**src/rtl/alu_exec_unit.sv**
```systemverilog
`timescale 1ns/1ps
// -----------------------------------------------------------------------------
// alu_exec_unit
//   Multi-cycle integer execute unit for the EX stage. Takes one op (4-bit
//   alu_control code plus two operands) over a valid/ready handshake. It
//   returns the result, a zero flag and an illegal-code flag over a second
//   valid/ready handshake. By default shifts run serially, one bit per cycle.
//   Every other op completes in a single cycle.
//
//   Build option: define FAST_SHIFT_EN to replace the serial shifter with a
//   barrel shifter. Shifts then complete in one cycle. The SHIFT state and
//   the shift counter are not built. Results are identical in both builds.
//
// Ports
//   clk          rising-edge clock
//   rst          synchronous, active-high reset
//   flush        synchronous abort of any in-flight op (overrides an accept)
//   in_valid     op request valid
//   in_ready     unit can accept an op (IDLE only)
//   in_ctrl      alu_control code
//   in_a, in_b   operands; shift amount = in_b[SHAMT_W-1:0]
//   out_valid    result valid; held until out_ready
//   out_ready    downstream accepts result
//   out_result   result
//   out_zero     out_result == 0, qualified by out_valid
//   out_illegal  in_ctrl was undefined, qualified by out_valid
//   busy         unit is not IDLE
// -----------------------------------------------------------------------------
module alu_exec_unit #(
  parameter int XLEN    = 32,
  parameter int SHAMT_W = $clog2(XLEN)
) (
  input  logic            clk,
  input  logic            rst,
  input  logic            flush,
  input  logic            in_valid,
  output logic            in_ready,
  input  logic [3:0]      in_ctrl,
  input  logic [XLEN-1:0] in_a,
  input  logic [XLEN-1:0] in_b,
  output logic            out_valid,
  input  logic            out_ready,
  output logic [XLEN-1:0] out_result,
  output logic            out_zero,
  output logic            out_illegal,
  output logic            busy
);

  localparam logic [3:0] OP_AND  = 4'b0000;
  localparam logic [3:0] OP_OR   = 4'b0001;
  localparam logic [3:0] OP_ADD  = 4'b0010;
  localparam logic [3:0] OP_SUB  = 4'b0110;
  localparam logic [3:0] OP_SLT  = 4'b0111;
  localparam logic [3:0] OP_XOR  = 4'b1000;
  localparam logic [3:0] OP_SLL  = 4'b1001;
  localparam logic [3:0] OP_SRL  = 4'b1010;
  localparam logic [3:0] OP_SRA  = 4'b1011;
  localparam logic [3:0] OP_SLTU = 4'b1100;

  typedef enum logic [1:0] {
    S_IDLE  = 2'd0,
`ifndef FAST_SHIFT_EN
    S_SHIFT = 2'd1,
`endif
    S_DONE  = 2'd2
  } state_t;

  state_t            state_q, state_d;
  logic [XLEN-1:0]   result_q;
  logic              illegal_q;

  // Single-cycle evaluation. Returns {illegal, result}. In the serial build
  // this is only reached by a shift when shamt==0, so a shift returns in_a.
  function automatic logic [XLEN:0] alu_eval(input logic [3:0]      c,
                                             input logic [XLEN-1:0] a,
                                             input logic [XLEN-1:0] b);
    logic [XLEN-1:0] r;
    logic            ill;
    r   = '0;
    ill = 1'b0;
    case (c)
      OP_AND:  r = a & b;
      OP_OR:   r = a | b;
      OP_XOR:  r = a ^ b;
      OP_ADD:  r = a + b;
      OP_SUB:  r = a - b;
      OP_SLT:  r = {{(XLEN-1){1'b0}}, ($signed(a) < $signed(b))};
      OP_SLTU: r = {{(XLEN-1){1'b0}}, (a < b)};
`ifdef FAST_SHIFT_EN
      OP_SLL:  r = a << b[SHAMT_W-1:0];
      OP_SRL:  r = a >> b[SHAMT_W-1:0];
      OP_SRA:  r = $unsigned($signed(a) >>> b[SHAMT_W-1:0]);
`else
      OP_SLL, OP_SRL, OP_SRA: r = a;
`endif
      default: ill = 1'b1;
    endcase
    return {ill, r};
  endfunction

`ifndef FAST_SHIFT_EN
  logic [3:0]         ctrl_q;
  logic [SHAMT_W-1:0] cnt_q;
  logic [SHAMT_W-1:0] shamt_in;
  logic               start_serial;

  assign shamt_in     = in_b[SHAMT_W-1:0];
  assign start_serial = (in_ctrl == OP_SLL || in_ctrl == OP_SRL || in_ctrl == OP_SRA)
                        && (shamt_in != '0);

  // One-bit shift step for the serial shifter.
  function automatic logic [XLEN-1:0] shift_step(input logic [3:0]      c,
                                                 input logic [XLEN-1:0] v);
    case (c)
      OP_SLL:  return {v[XLEN-2:0], 1'b0};
      OP_SRA:  return {v[XLEN-1], v[XLEN-1:1]};
      default: return {1'b0, v[XLEN-1:1]};
    endcase
  endfunction
`endif

  // State register
  // NOTE: all clocked state uses non-blocking assignments so that every
  // always_ff block reads the pre-edge values, whatever order the blocks
  // are evaluated in.
  always_ff @(posedge clk) begin
    if (rst) state_q <= S_IDLE;
    else     state_q <= state_d;
  end

  // Next-state logic
  // NOTE: state_d takes a default before the case statement. Every path then
  // assigns it, so no latch is inferred.
  always_comb begin
    state_d = state_q;
    case (state_q)
      S_IDLE: begin
        if (in_valid) begin
`ifndef FAST_SHIFT_EN
          if (start_serial) state_d = S_SHIFT;
          else
`endif
          state_d = S_DONE;
        end
      end
`ifndef FAST_SHIFT_EN
      S_SHIFT: if (cnt_q == SHAMT_W'(1)) state_d = S_DONE;
`endif
      S_DONE:  if (out_ready) state_d = S_IDLE;
      default: state_d = S_IDLE;
    endcase
    // A flush aborts the in-flight op. It also wins over a same-cycle accept.
    if (flush) state_d = S_IDLE;
  end

  // Datapath registers. They are reset because out_result is architecturally
  // visible and must read 0 after reset.
  always_ff @(posedge clk) begin
    if (rst) begin
      result_q  <= '0;
      illegal_q <= 1'b0;
`ifndef FAST_SHIFT_EN
      ctrl_q    <= '0;
      cnt_q     <= '0;
`endif
    end else if (!flush) begin
      case (state_q)
        S_IDLE: begin
          if (in_valid) begin
`ifndef FAST_SHIFT_EN
            ctrl_q <= in_ctrl;
            if (start_serial) begin
              result_q  <= in_a;
              illegal_q <= 1'b0;
              cnt_q     <= shamt_in;
            end else
`endif
            begin
              {illegal_q, result_q} <= alu_eval(in_ctrl, in_a, in_b);
            end
          end
        end
`ifndef FAST_SHIFT_EN
        S_SHIFT: begin
          result_q <= shift_step(ctrl_q, result_q);
          cnt_q    <= cnt_q - 1'b1;
        end
`endif
        default: ;
      endcase
    end
  end

  // Output logic
  always_comb begin
    in_ready    = (state_q == S_IDLE);
    out_valid   = (state_q == S_DONE);
    busy        = (state_q != S_IDLE);
    out_result  = result_q;
    out_zero    = (state_q == S_DONE) && (result_q == '0);
    out_illegal = (state_q == S_DONE) && illegal_q;
  end

endmodule
```
**config.mk**
```make
export PLATFORM = asap7
export DESIGN_NAME = alu_exec_unit
export DESIGN_NICKNAME = d
export VERILOG_FILES = /design/src/rtl/alu_exec_unit.sv
export SDC_FILE = /design/constraint.sdc
export NUM_CORES = 1
export LEC_CHECK = 0
export BUFFER_PORTS_ARGS = -buffer_cell BUFx2_ASAP7_75t_R
export CAP_MARGIN = 15
export CORE_ASPECT_RATIO = 1.25
export CORE_UTILIZATION = 46
export CORNER = BC
export DETAILED_ROUTE_END_ITERATION = 8
export PLACE_DENSITY = 0.64
export SYNTH_ARGS = -nofsm -noshare
export SYNTH_HDL_FRONTEND = slang
export SYNTH_SLANG_ARGS = --single-unit
```
**constraint.sdc**
```tcl
# times in ps, capacitances in fF
create_clock -name clk -period 405 [get_ports clk]
set_input_delay 40.5 -clock clk [delete_from_list [all_inputs] [get_ports clk]]
set_output_delay 40.5 -clock clk [all_outputs]
set_load 1 [all_outputs]
```
==> qor.yml <==
global_route:
  grt_max_degree: 32
  grt_pass1_wl_microns: 5150
  grt_pass1_vias: 9652
  track_usage: 0.118
  grt_overflow: 0
floorplan:
  die_area_sq_um: 341
  die-height_microns: 20.4
  ios: 110
  rows: 67
  initial_utilization: 0.470
  die_w_microns: 16.7
  fp.coreArea_sq_um: 265
timing:
  period_share: 0.714
  worst_pin_slew_ps: 159
  setup_ws_ps: 116
  setup_viol: 0
  rsz0062_at_grt: "no"
  fmax_ghz: 3.46
  fin_skew_ps: 3.02
  finalSetupTns_ps: 0
  hold_viol: 0
  finalCriticalPeriod_ps: 289
  timing.final.max_slew_violations: 0
  slew_headroom: 0.504
hold_path:
  hp-start: "in_b[31]"
  hold_depth: 3
  whs_endpoint: "out_result[31]"
  hp-class: "input port to register"
cts:
  cts_tree: "built"
  cts_setup_buffers: 0
  cts_sinks: 44
  ctsHoldBuffers: 0
  ctsHtreeMaxLevel: 2
  clk_latency_ps: 44
  cts_buffers: 5
  cts_max_path_buffers: 2
  post_cts_resized: 0
  clk_pin_slew_ps: 22
  cts_root_buf: "BUFx4"
cells_and_area:
  final_cells: 1317
  fillers: 1529
  drive_above_1_share: 0.420
  diodes: 0
  fin_util: 0.492
  final_common_cell: "AO21x1"
  final_cell_mix: "151 x AO21x1, 119 x INVx1, 109 x BUFx2"
  final_area_sq_um: 130
  multiInputGateArea_sq_um: 98.9
  regArea_sq_um: 12.8
  area_delta_synth_final_pct: 4.57
  num-nets-final: 1258
setup_path:
  critical_path_class: "input port to register"
  endpoint_kind: "register"
  worst-path-max-fanout: 9
  cp.required_ps: 448
  rrSetupSlack_ps: 137
  r2r_start: "state_q[0]"
  worst_setup_path_start_kind: "input port"
  reg2regPathDepth: 7
  arrival_ps: 332
  r2r_end: "out_result[28]"
synthesis:
  yosys.area_share.xor_xnor: 0.0984
  yosys-top-cells-area: "AO21x1 11%, DFFHQNx1 10%, AO221x1 7.1%"
  seq_area_frac_synth: 0.103
  synth_top_cell_by_area: "AO21x1"
  syn_inst: 1156
  ys_seq_elements: 44
  ys.flop_type: "DFFHQNx1"
  synthSimpleGateAreaFrac: 0.258
  synth_adder_area_share: 0.0560
  avgSynthCellArea_sq_um: 0.108
  yosysWarningCount: 1
  synth_comb_area_leader: "compound AO/OA/AOI/OAI gates"
  synth-compound-area-share: 0.382
  ys_types: 48
  syn-num-nets: 1231
  netlist.area_leader.share: 0.106
  ys_async_sr_fraction: 0
  syn_area_sq_um: 124
detailed_routing:
  m3_length_microns: 1730
  wl_m2_microns: 1230
  drcViolationCount: 0
  routed_wl_microns: 3430
  first_pass_iters: 4
  vias_per_cell: 8.42
  vias: 11100
  wl_m4_microns: 402
  drt_iter0_drc: 342
  post_drt_wl_per_cell_microns: 2.61
  drtAntennaViolNets: 0
placement:
  dp.cells: 1310
  place.gp.congestion: 0.639
  dp_hpwl_microns: 2700
  numPortBuffers: 109
  place_area_sq_um: 129
  post-place-ws_ps: 64.8
power_and_ir_drop:
  p_leak_nw: 89.3
  power_density_nw_per_um2: 5880
  irDropWorstVdd_v: 0.00251
status:
  status: "finished, final reports clean"
run:
  max-cap-violations: 0
## layer usage
metal,vias up,share of wire,global-route usage
M7,-,0,0
M6,0,0.00058,0
M5,4,0.022,0.0198
M4,76,0.12,0.0235
M3,812,0.50,0.250
M2,6019,0.36,0.272
M1,4175,-,-
## kinds of logic after synthesis
kind of cell / Yosys count
flip-flops: 44
AND/OR/NAND/NOR: 355
AO/OA/AOI/OAI: 413
XOR/XNOR: 76
buffers and inverters: 216
adder cells (fa/ha/maj): 52
## worst max-delay path by stage
stage / startpoint / endpoint / slack [ps] / cells past startpoint
2_1_floorplan: in_b[0] / out_result[24] / 100 / 13
6_report: in_b[0] / out_result[24] / 116 / 13
3_3_place_gp: in_b[0] / out_result[24] / 71 / 13
4_1_cts: in_b[0] / out_result[24] / 118 / 13
5_1_grt: in_a[0] / out_result[24] / 109 / 14
3_5_place_dp: in_b[0] / out_result[24] / 65 / 13
## state kept, by name, summed over array words and instances (netlist names)
signal / flops
state_q: 2
illegal_q: 1
out_result: 32
cnt_q: 5
ctrl_q: 4
## through the flow
stage	total power (W)	hold slack, ps
global route	0.000785	17.1
global placement	0.000668	45.0
CTS	0.000761	16.5
floorplan	0.000608	43.7
finish	0.000765	15.4
detailed placement	0.000669	45.3
## cells in the mapped netlist (22+ instances only)
| cell | number |
|---|---|
| OA21x2 | 60 |
| OR2x2 | 28 |
| AO221x1 | 61 |
| AO21x1 | 151 |
| MAJx2 | 50 |
| AND3x1 | 49 |
| XNOR2x2 | 42 |
| AND2x2 | 96 |
| AND4x1 | 22 |
| NAND2x1 | 77 |
| XOR2x2 | 30 |
| DFFHQNx1 | 44 |
| NOR2x1 | 43 |
| OA211x2 | 40 |
| BUFx2 | 86 |
| INVx1 | 119 |
## power by group
part            total, W  leakage [nW]  internal, W  switching [W]
clock network  0.0000976         0.554    0.0000417      0.0000559
registers       0.000188          7.20     0.000176      0.0000122
logic           0.000479          81.6     0.000241       0.000238
total           0.000765          89.3     0.000459       0.000306
## critical path, cell delays in order
cell	delay [ps]
BUFx2	19
AND2x2	21
FAx1	21
OR2x2	21
AO221x1	22
AND4x1	24
OR3x1	18
AOI211x1	29
OAI21x1	25
XNOR2x2	29
AO221x1	19
AO21x1	17
AO32x1	22
## area by class of cell
| type | instances | area share |
|---|---|---|
| clock buffers | 7 | 0.00571 |
| inverters | 120 | 0.0404 |
| flip-flops and latches | 44 | 0.0986 |
| repair buffers | 116 | 0.0658 |
| well taps | 134 | 0.0300 |
| multi-input cells | 896 | 0.759 |
Power figures use the tool's default switching activity.
